File: config.mk
export PLATFORM = ihp-sg13g2
export DESIGN_NAME = memory_access_stage_flat
export DESIGN_NICKNAME = d
export VERILOG_FILES = /design/src/rtl/memory_access_stage_pkg.sv /design/src/rtl/memory_access_stage_if.sv /design/src/rtl/memory_access_stage_mem_ctrl_decode.sv /design/src/rtl/memory_access_stage.sv /design/src/flat_wrapper.sv
export SDC_FILE = /design/constraint.sdc
export NUM_CORES = 1
export LEC_CHECK = 0
export BUFFER_PORTS_ARGS = -buffer_cell sg13g2_buf_2
export CORE_MARGIN = 20
export CORE_UTILIZATION = 35
export DETAILED_ROUTE_END_ITERATION = 8
export GPL_ROUTABILITY_DRIVEN = 0
export PLACE_DENSITY_LB_ADDON = 0.3
export SLEW_MARGIN = 15
export SYNTH_ARGS = -nofsm -noshare
export SYNTH_HDL_FRONTEND = slang
export SYNTH_HIERARCHICAL = 1
export SYNTH_SLANG_ARGS = --single-unit
File: constraint.sdc
create_clock -name clk_i -period 4.1 [get_ports clk_i]
set_input_delay 0.82 -clock clk_i [delete_from_list [all_inputs] [get_ports clk_i]]
set_output_delay 0.82 -clock clk_i [all_outputs]
set_load 0.005 [all_outputs]
File: src/rtl/memory_access_stage_pkg.sv
`default_nettype none
// ----------------------------------------------------------------------------
// memory_access_stage_pkg : Y86-64 icodes, status codes and M-stage FSM states
// Rev 1.0
// ----------------------------------------------------------------------------
package memory_access_stage_pkg;

    localparam logic [3:0] IHALT   = 4'h0;
    localparam logic [3:0] INOP    = 4'h1;
    localparam logic [3:0] IRRMOVQ = 4'h2;
    localparam logic [3:0] IIRMOVQ = 4'h3;
    localparam logic [3:0] IRMMOVQ = 4'h4;
    localparam logic [3:0] IMRMOVQ = 4'h5;
    localparam logic [3:0] IOPQ    = 4'h6;
    localparam logic [3:0] IJXX    = 4'h7;
    localparam logic [3:0] ICALL   = 4'h8;
    localparam logic [3:0] IRET    = 4'h9;
    localparam logic [3:0] IPUSHQ  = 4'hA;
    localparam logic [3:0] IPOPQ   = 4'hB;

    localparam logic [2:0] SAOK = 3'd1;
    localparam logic [2:0] SHLT = 3'd2;
    localparam logic [2:0] SADR = 3'd3;
    localparam logic [2:0] SINS = 3'd4;

    typedef enum logic [1:0] {
        MS_IDLE = 2'd0,
        MS_BUSY = 2'd1,
        MS_DONE = 2'd2
    } ms_state_t;

endpackage
`default_nettype wire

File: src/rtl/memory_access_stage_if.sv
`default_nettype none
// ----------------------------------------------------------------------------
// memory_access_stage_if : data-memory req/ready bus between M stage and dmem
// Rev 1.0
// ----------------------------------------------------------------------------
interface memory_access_stage_if;
    logic        req;
    logic        we;
    logic [63:0] addr;
    logic [63:0] wdata;
    logic        ready;
    logic [63:0] rdata;
    logic        err;

    modport master (
        output req, we, addr, wdata,
        input  ready, rdata, err
    );

    modport slave (
        input  req, we, addr, wdata,
        output ready, rdata, err
    );
endinterface
`default_nettype wire

File: src/rtl/memory_access_stage_mem_ctrl_decode.sv
`default_nettype none
// ----------------------------------------------------------------------------
// mem_ctrl_decode : icode -> read / write / address-from-valA select
// Rev 1.0
// ----------------------------------------------------------------------------
module mem_ctrl_decode
    import memory_access_stage_pkg::*;
(
    input  logic [3:0] icode,
    output logic       rd,
    output logic       wr,
    output logic       sel_vala
);

    always_comb begin
        rd       = 1'b0;
        wr       = 1'b0;
        sel_vala = 1'b0;
        case (icode)
            IMRMOVQ: rd = 1'b1;
            IPOPQ,
            IRET: begin
                rd       = 1'b1;
                sel_vala = 1'b1;
            end
            IRMMOVQ,
            IPUSHQ,
            ICALL:   wr = 1'b1;
            default: ;
        endcase
    end

endmodule
`default_nettype wire

File: src/rtl/memory_access_stage.sv
`default_nettype none
// ----------------------------------------------------------------------------
// memory_access_stage : Y86-64 M stage, one variable-latency dmem access per
// instruction; define MEM_TIMEOUT_EN to bound the wait for dmem ready. Rev 1.0
// ----------------------------------------------------------------------------
module memory_access_stage
    import memory_access_stage_pkg::*;
#(
    parameter int unsigned DMEM_BYTES     = 65536,
    parameter int unsigned TIMEOUT_CYCLES = 64
) (
    input  logic                          clk_i,
    input  logic                          rst_n_i,
    input  logic [2:0]                    M_stat_i,
    input  logic [3:0]                    M_icode_i,
    input  logic [63:0]                   M_valE_i,
    input  logic [63:0]                   M_valA_i,
    output logic [2:0]                    m_stat_o,
    output logic [63:0]                   m_valM_o,
    output logic                          m_stall_o,
    memory_access_stage_if.master         dmem
);

    localparam logic [63:0] c_ADDR_MAX = 64'(DMEM_BYTES) - 64'd8;

    ms_state_t   r_state;
    ms_state_t   w_state_nxt;

    logic        w_rd;
    logic        w_wr;
    logic        w_sel_vala;
    logic [63:0] w_addr;
    logic        w_mem_op;
    logic        w_range_bad;
    logic        w_issue;
    logic        w_tmo_hit;
    logic        w_busy_end;

    logic        r_req;
    logic        r_we;
    logic [63:0] r_addr;
    logic [63:0] r_wdata;
    logic [63:0] r_valm;
    logic        r_err;

    mem_ctrl_decode u_decode (
        .icode    (M_icode_i),
        .rd       (w_rd),
        .wr       (w_wr),
        .sel_vala (w_sel_vala)
    );

    assign w_addr      = w_sel_vala ? M_valA_i : M_valE_i;
    assign w_mem_op    = (w_rd || w_wr) && (M_stat_i == SAOK);
    assign w_range_bad = w_mem_op && (w_addr > c_ADDR_MAX);
    assign w_issue     = (r_state == MS_IDLE) && w_mem_op && !w_range_bad;
    assign w_busy_end  = (r_state == MS_BUSY) && (dmem.ready || w_tmo_hit);

`ifdef MEM_TIMEOUT_EN
    localparam int unsigned c_TMO_W = (TIMEOUT_CYCLES > 1) ? $clog2(TIMEOUT_CYCLES) : 1;

    logic [c_TMO_W-1:0] r_tmo_cnt;

    // Counts completed BUSY cycles; a ready in the last allowed cycle still wins.
    always_ff @(posedge clk_i or negedge rst_n_i) begin
        if (!rst_n_i) begin
            r_tmo_cnt <= '0;
        end else if (r_state != MS_BUSY) begin
            r_tmo_cnt <= '0;
        end else begin
            r_tmo_cnt <= r_tmo_cnt + c_TMO_W'(1);
        end
    end

    assign w_tmo_hit = (r_state == MS_BUSY) && !dmem.ready &&
                       (r_tmo_cnt == c_TMO_W'(TIMEOUT_CYCLES - 1));
`else
    assign w_tmo_hit = 1'b0 && (TIMEOUT_CYCLES != 0);
`endif

    always_ff @(posedge clk_i or negedge rst_n_i) begin
        if (!rst_n_i) begin
            r_state <= MS_IDLE;
        end else begin
            r_state <= w_state_nxt;
        end
    end

    always_comb begin
        w_state_nxt = r_state;
        case (r_state)
            MS_IDLE: if (w_issue)    w_state_nxt = MS_BUSY;
            MS_BUSY: if (w_busy_end) w_state_nxt = MS_DONE;
            MS_DONE:                 w_state_nxt = MS_IDLE;
            default:                 w_state_nxt = MS_IDLE;
        endcase
    end

    always_ff @(posedge clk_i or negedge rst_n_i) begin
        if (!rst_n_i) begin
            r_req   <= 1'b0;
            r_we    <= 1'b0;
            r_addr  <= '0;
            r_wdata <= '0;
            r_valm  <= '0;
            r_err   <= 1'b0;
        end else if (w_issue) begin
            r_req   <= 1'b1;
            r_we    <= w_wr;
            r_addr  <= w_addr;
            r_wdata <= M_valA_i;
            r_err   <= 1'b0;
        end else if (w_busy_end) begin
            r_req <= 1'b0;
            r_err <= dmem.ready ? dmem.err : 1'b1;
            if (dmem.ready && !r_we) begin
                r_valm <= dmem.rdata;
            end
        end else if (r_state == MS_DONE) begin
            r_err <= 1'b0;
        end
    end

    assign dmem.req   = r_req;
    assign dmem.we    = r_we;
    assign dmem.addr  = r_addr;
    assign dmem.wdata = r_wdata;
    assign m_valM_o   = r_valm;

    // Stall is held off during reset so pipeline control never sees a stale request.
    assign m_stall_o = rst_n_i && w_mem_op && !w_range_bad && (r_state != MS_DONE);

    always_comb begin
        m_stat_o = M_stat_i;
        if (w_range_bad || ((r_state == MS_DONE) && r_err)) begin
            m_stat_o = SADR;
        end
    end

endmodule
`default_nettype wire

File: src/flat_wrapper.sv
// flat-port wrapper written by rule: the top's interface ports become plain ports
module memory_access_stage_flat import memory_access_stage_pkg::*;
#(
    parameter int unsigned DMEM_BYTES     = 65536,
    parameter int unsigned TIMEOUT_CYCLES = 64
)
  (clk_i, rst_n_i, M_stat_i, M_icode_i, M_valE_i, M_valA_i, m_stat_o, m_valM_o, m_stall_o, dmem_req, dmem_we, dmem_addr, dmem_wdata, dmem_ready, dmem_rdata, dmem_err);
  memory_access_stage_if dmem_i ();
  input  logic clk_i;
  input  logic rst_n_i;
  input  logic [2:0] M_stat_i;
  input  logic [3:0] M_icode_i;
  input  logic [63:0] M_valE_i;
  input  logic [63:0] M_valA_i;
  output logic [2:0] m_stat_o;
  output logic [63:0] m_valM_o;
  output logic m_stall_o;
  output wire logic [$bits(dmem_i.req)-1:0] dmem_req;
  output wire logic [$bits(dmem_i.we)-1:0] dmem_we;
  output wire logic [$bits(dmem_i.addr)-1:0] dmem_addr;
  output wire logic [$bits(dmem_i.wdata)-1:0] dmem_wdata;
  input wire logic [$bits(dmem_i.ready)-1:0] dmem_ready;
  input wire logic [$bits(dmem_i.rdata)-1:0] dmem_rdata;
  input wire logic [$bits(dmem_i.err)-1:0] dmem_err;
  assign dmem_req = dmem_i.req;
  assign dmem_we = dmem_i.we;
  assign dmem_addr = dmem_i.addr;
  assign dmem_wdata = dmem_i.wdata;
  assign dmem_i.ready = dmem_ready;
  assign dmem_i.rdata = dmem_rdata;
  assign dmem_i.err = dmem_err;
  memory_access_stage #(.DMEM_BYTES(DMEM_BYTES), .TIMEOUT_CYCLES(TIMEOUT_CYCLES)) u_core (.clk_i(clk_i), .rst_n_i(rst_n_i), .M_stat_i(M_stat_i), .M_icode_i(M_icode_i), .M_valE_i(M_valE_i), .M_valA_i(M_valA_i), .m_stat_o(m_stat_o), .m_valM_o(m_valM_o), .m_stall_o(m_stall_o), .dmem(dmem_i));
endmodule
; ---- Word-level counts from Yosys, hierarchy flattened
; Index checks and enable logic that the tools add are counted.
[word_totals]
register_bits = 197
inputBits = 203
output_inout_bits = 198
wordCells = 57
[op_classes]
magnitude_cmp = 1
mux = 14
n_reduce_logical = 22
bitwise_logic = 1
n_eq_ne = 12
[op_table]
columns = operator, count
row1 = "64-bit by 16-bit greater-than comparator with 1-bit output, second input constant", 1
row2 = 64-bit 2-to-1 mux, 1
row3 = "4-bit equality test, second input constant", 4
row4 = 1-bit logical AND, 10
row5 = 1-bit 2-to-1 mux, 9
row6 = "4-bit by 3-bit equality test with 1-bit output, second input constant", 2
row7 = 3-bit OR reduction, 2
row8 = 2-bit 2-to-1 mux, 2
row9 = "2-bit by 1-bit != test with 1-bit output, second input constant", 2
row10 = 2-bit one-hot mux with 2 select lines, 1
row11 = "3-bit by 1-bit equality test with 1-bit output, second input constant", 1
row12 = 3-bit 2-to-1 mux, 1
row13 = 3-bit AND reduction, 1
row14 = 3-bit nonzero test, 1
row15 = "2-bit by 1-bit equality test with 1-bit output, second input constant", 1
row16 = "2-bit equality test, second input constant", 1
row17 = 1-bit logical NOT, 2
row18 = 2-bit logical NOT, 1
row19 = 1-bit logical OR, 2
row20 = "2-bit != test, second input constant", 1
row21 = 2-bit AND reduction, 1
row22 = 2-bit nonzero test, 1
row23 = 2-bit OR reduction, 1
row24 = 1-bit inverter, 1

; ---- Longest topological paths before layout
[logic_depth]
ltp_word = 10
mapped_depth = 13
depth_no_buf = 8

; ---- By module
; The synthesis kept the hierarchy.
[modules_own_cells]
columns = mod, n_inst, cells_each, area_each_um2, seq_area_each_um2
row1 = memory_access_stage, 1, 502, 14154.1, 9650.8
row2 = mem_ctrl_decode, 1, 6, 59.9, 0.0

; ---- Least setup slack after synthesis
; Ideal clock, no wire load.
[synth_timing]
path_type = input to output
start = input M_icode_i[3]
end = output m_stat_o[1]
slack_ps = 1465
path_stages = 10
arrival_ps = 1815
n_path_buf = 2
required_time_ps = 3280
cell_sequence = nor2b_2 and2_1 buf_8 buf_16 mux2_1 nor3_1 nor3_1 a22oi_1 a21o_1 nand3b_1
[synth_via]
elab_chain_len = 8
word_cells_on_any_way = 19
cone_classes = order compare (1) / eq/ne (6) / mux (5) / reduce/logical (7)
[synth_lines]
columns = item, line_no
row1 = start: declaration, flat_wrapper.sv:12  ; input logic [3:0] M_icode_i;
row2 = 4-bit equality test, memory_access_stage_mem_ctrl_decode.sv:19  ; case (icode)
row3 = 2-bit OR reduction (*), -
row4 = 1-bit 2-to-1 mux (*), memory_access_stage_mem_ctrl_decode.sv:19
row5 = named net u_core.w_sel_vala, memory_access_stage.sv:31  ; logic w_sel_vala;
row6 = 64-bit 2-to-1 mux (*), memory_access_stage.sv:53  ; assign w_addr = w_sel_vala ? M_valA_i : M_valE_i;
row7 = 64-bit by 16-bit greater-than comparator with 1-bit output (*), memory_access_stage.sv:55  ; assign w_range_bad = w_mem_op && (w_addr > c_ADDR_MAX);
row8 = 1-bit logical AND (*), memory_access_stage.sv:55
row9 = 1-bit logical OR (*), memory_access_stage.sv:135  ; if (w_range_bad || ((r_state == MS_DONE) && r_err)) begin
row10 = 3-bit 2-to-1 mux (*), memory_access_stage.sv:135
row11 = end: declaration, flat_wrapper.sv:15  ; output logic [2:0] m_stat_o;
; The timed path passes the listed nets; every way through them passes the cells marked *.

; ---- Final worst setup path
; Ends and elaborated chain as after synthesis.

==> results.md <==
* Status: finished with violations
* Failing checks: max-fanout violations
* Layout Skew at approximately 0.024 ns
* Critical Path Slowest Stage Cell: buf_1
* Chip Height at 241.5 um
* Critical Path RT at 3.28 ns
* Clk slew on worst S/H paths at roughly 0.03 ns
* Hold_buf cts at 0
* Pins over their fanout limit at 1
* Syn_nets at around 710
* Max Cap Viol at 0
* WS Path Type: in2out
* Initial core utilization at a little over a third
* Cell leakage power at 1404 nW
* Comb pwr share at ~2.8%
* Switching Share at between 10% and 20%
* Die width at between 200 and 250 um
* Mapped Cells at ~510
* Crit end category: output pin
* Share of cells above drive strength 1 at a little under half
* Die ar. at around 58000 um^2
* Detailed-route via count at approximately 5600
* Post-CTS Setup Bufs at 0
* Nets at between 1000 and 1500
* Row Count at 52
* First-pass GRT wire length at ~50000 um
* Tap Count at 0
* Fin crit period at ~3.3 ns
* CP max FO at 8
* Largest area contributor in the netlist: dfrbpq_1
* Util after Layout at 49.19%
* Synth top area share at between 60% and 70%
* CTS Buf Count at between 40 and 50
* Clk sinks at around 200
* Clk Latency, worst-skew pair at 0.39 ns
* CP cell instances: buf_2 > nor2b_2 > and2_1 > buf_1 > buf_1 > mux2_1 > nand4_1 > a21oi_1 > a22oi_1 > a21o_1 > nand3b_1 > buf_2
* Final setup TNS at 0 ns
* Tcrit/Tclk final at slightly above 80%
* Commonest cells post-synth: dfrbpq_1 (197), mux2_1 (161), and2_1 (50)
* Final Hold Vio Count at 0
* Pwr Total at around 4.5 mW
* Htree depth at 5
* Routed wire per std cell at between 30 and 40 um
* Starting DRT DRC Count at around 170
* Core area at just under 40000 um^2
* Gr usage total at around 7.9%
* Largest net degree at the start of global routing at 17
* PD cells at roughly 230 nW/um^2
* RSZ-0062 raised after global routing: no
* Crit path DAT at between 2 and 3 ns
* Register bit total from synthesis at about 200
* Sequential-to-total area share from yosys stat at between 60% and 70%
* Area Overhead vs Synth at 36.80%
* Congestion Overflow GR at 0
* Max-slew violations at 0
* Count leader, synth: dfrbpq_1
* Max_slew headroom at between 80% and 90%
* Reg power frac at 58.2%
* Worst slew pin tran at 0.3833 ns
* YS warnings at 5
* Vias in the first global route at about 6500
* Number of buffers on the longest clock path at 3
* Setup crit start kind: input port
* DR vias/cell at roughly 5.5
* Post-synth cell types at 28
* Most used flip-flop cell after synthesis: dfrbpq_1
* Internal at ~3.8 mW
* Final wirelength at 36000 um
* Post-synthesis area per instance at between 20 and 30 um^2
* Max IR drop VDD at between 3 and 4 mV
* Critical path's top delay family: buffers and inverters
* FILL cells at approximately 2200
* DRC errors left at 0
* Root Buffer: buf_8
* Fmax achieved at approximately 300 MHz
* 1st-pass router iterations at 4
* Cell Area, Synth at roughly 14000 um^2
* N_diodes at 0
* HP Class: reg2reg
* Largest stage delay on the critical path at about 0.26 ns
* TritonCTS clock tree: built
* Cts repair resizes at 0
* Final HPWL DP at approximately 30000 um
* Net Switching at 639.3 uW
* IO Port Bufs at 400
* Top post-synthesis cells by area: dfrbpq_1 (68%), mux2_1 (21%), and2_1 (3.2%)
* Final setup vio count at 0
* Crit path buf inv count at 4
* Num ports at roughly 400
* Initial antenna violation count at 0
* Clock network fraction of total power at slightly below 40%
* Final ANT Viol Nets at 0
-- path summary, 6_finish.rpt --
path                                      start                    to  slack (ns)  cells after the start
max                                M_icode_i[3]           m_stat_o[1]        0.75                     12
min                        u_core/dmem.addr[35]  u_core/dmem.addr[35]        0.27                      1
max reg2reg                   u_core/r_state[0]   u_core/m_valM_o[32]        2.41                      7
min reg2reg                u_core/dmem.addr[35]  u_core/dmem.addr[35]        0.27                      1
max in group asynchronous               rst_n_i  u_core/dmem.addr[38]        2.06                      7
min in group asynchronous               rst_n_i    u_core/m_valM_o[9]        0.91                      2
-- power groups by stage --
stage	registers [mW]	clock network, mW	logic (mW)
finish	2.60	1.74	0.126
global route	2.60	1.86	0.137
CTS	2.60	1.77	0.127
detailed placement	2.62	0	0.126
global placement	2.62	0	0.125
floorplan	2.63	0	0.0210
-- per-layer routing --
layer	track usage, %	routed length (um)
Metal2	17.02	17140
Metal3	14.92	18760
Metal4	0	93
Metal5	0	0
-- layout make-up --
cell class	count	area [um^2]	share of cell area, %
multi-input combinational	284	4133	21.26
clock buffer	49	1504	7.735
inverter	2	10.89	0.05599
sequential	197	9651	49.63
clock inverter	5	27.22	0.1400
timing repair buffer	467	4119	21.18
-- state kept, by name, summed over array words and instances, names as in the netlist --
signal,count
u_core/m_valM_o,64
u_core/dmem.wdata,64
u_core/dmem.addr,64
u_core/r_state,2
u_core/dmem.we,1
u_core/dmem.req,1
u_core/r_err,1
-- worst reg2reg max path, stage delays in order (launching register included) --
cell and delay [ns]:
dfrbpq_1 0.20, nor2b_1 0.13, nand2_1 0.12, nor2_1 0.20, buf_1 0.23, buf_1 0.24, buf_1 0.26, mux2_1 0.21
-- kinds of logic after synthesis --
kind of cell | Yosys count | share of synthesized area, %
AND/OR/NAND/NOR | 115 | 7.901
flip-flops | 197 | 67.90
AO/OA/AOI/OAI | 8 | 0.6250
buffers and inverters | 27 | 3.025
multiplexers | 161 | 20.55
-- placed cells by master (no fill, tap or decap), drive strengths merged --
cell type  netlist  routed
o21ai            2       2
or3              1       1
mux2           161     161
nor2             4       4
and3             1       1
nand3b           3       3
nand3            5       5
a22oi            2       2
nand4            6       6
nor2b            4       4
and4             2       2
inv              2       7
and2            50      50
a21oi            2       2
a21o             2       2
nand2            6       6
nand2b           4       4
dfrbpq         197     197
or4              1       1
nor3             7       7
nor4            21      21
buf             25     516
-- per-stage QoR --
| stage | area, um^2 | std cells | setup WS [ns] | hold slack [ns] |
|---|---|---|---|---|
| 6_report | 19440 | 1004 | 0.7531 | 0.2683 |
| 5_1_grt | 19440 | 1004 | 0.5723 | 0.2761 |
| 4_1_cts | 19440 | 1004 | 0.7463 | 0.2725 |
| 3_5_place_dp | 17910 | 950 | 0.6591 | 0.2642 |
| 3_3_place_gp | 17910 | 950 | 0.7316 | 0.2627 |
| 2_1_floorplan | 14210 | 508 | 1.465 | 0.2625 |
(Power assumes the default switching activity.)
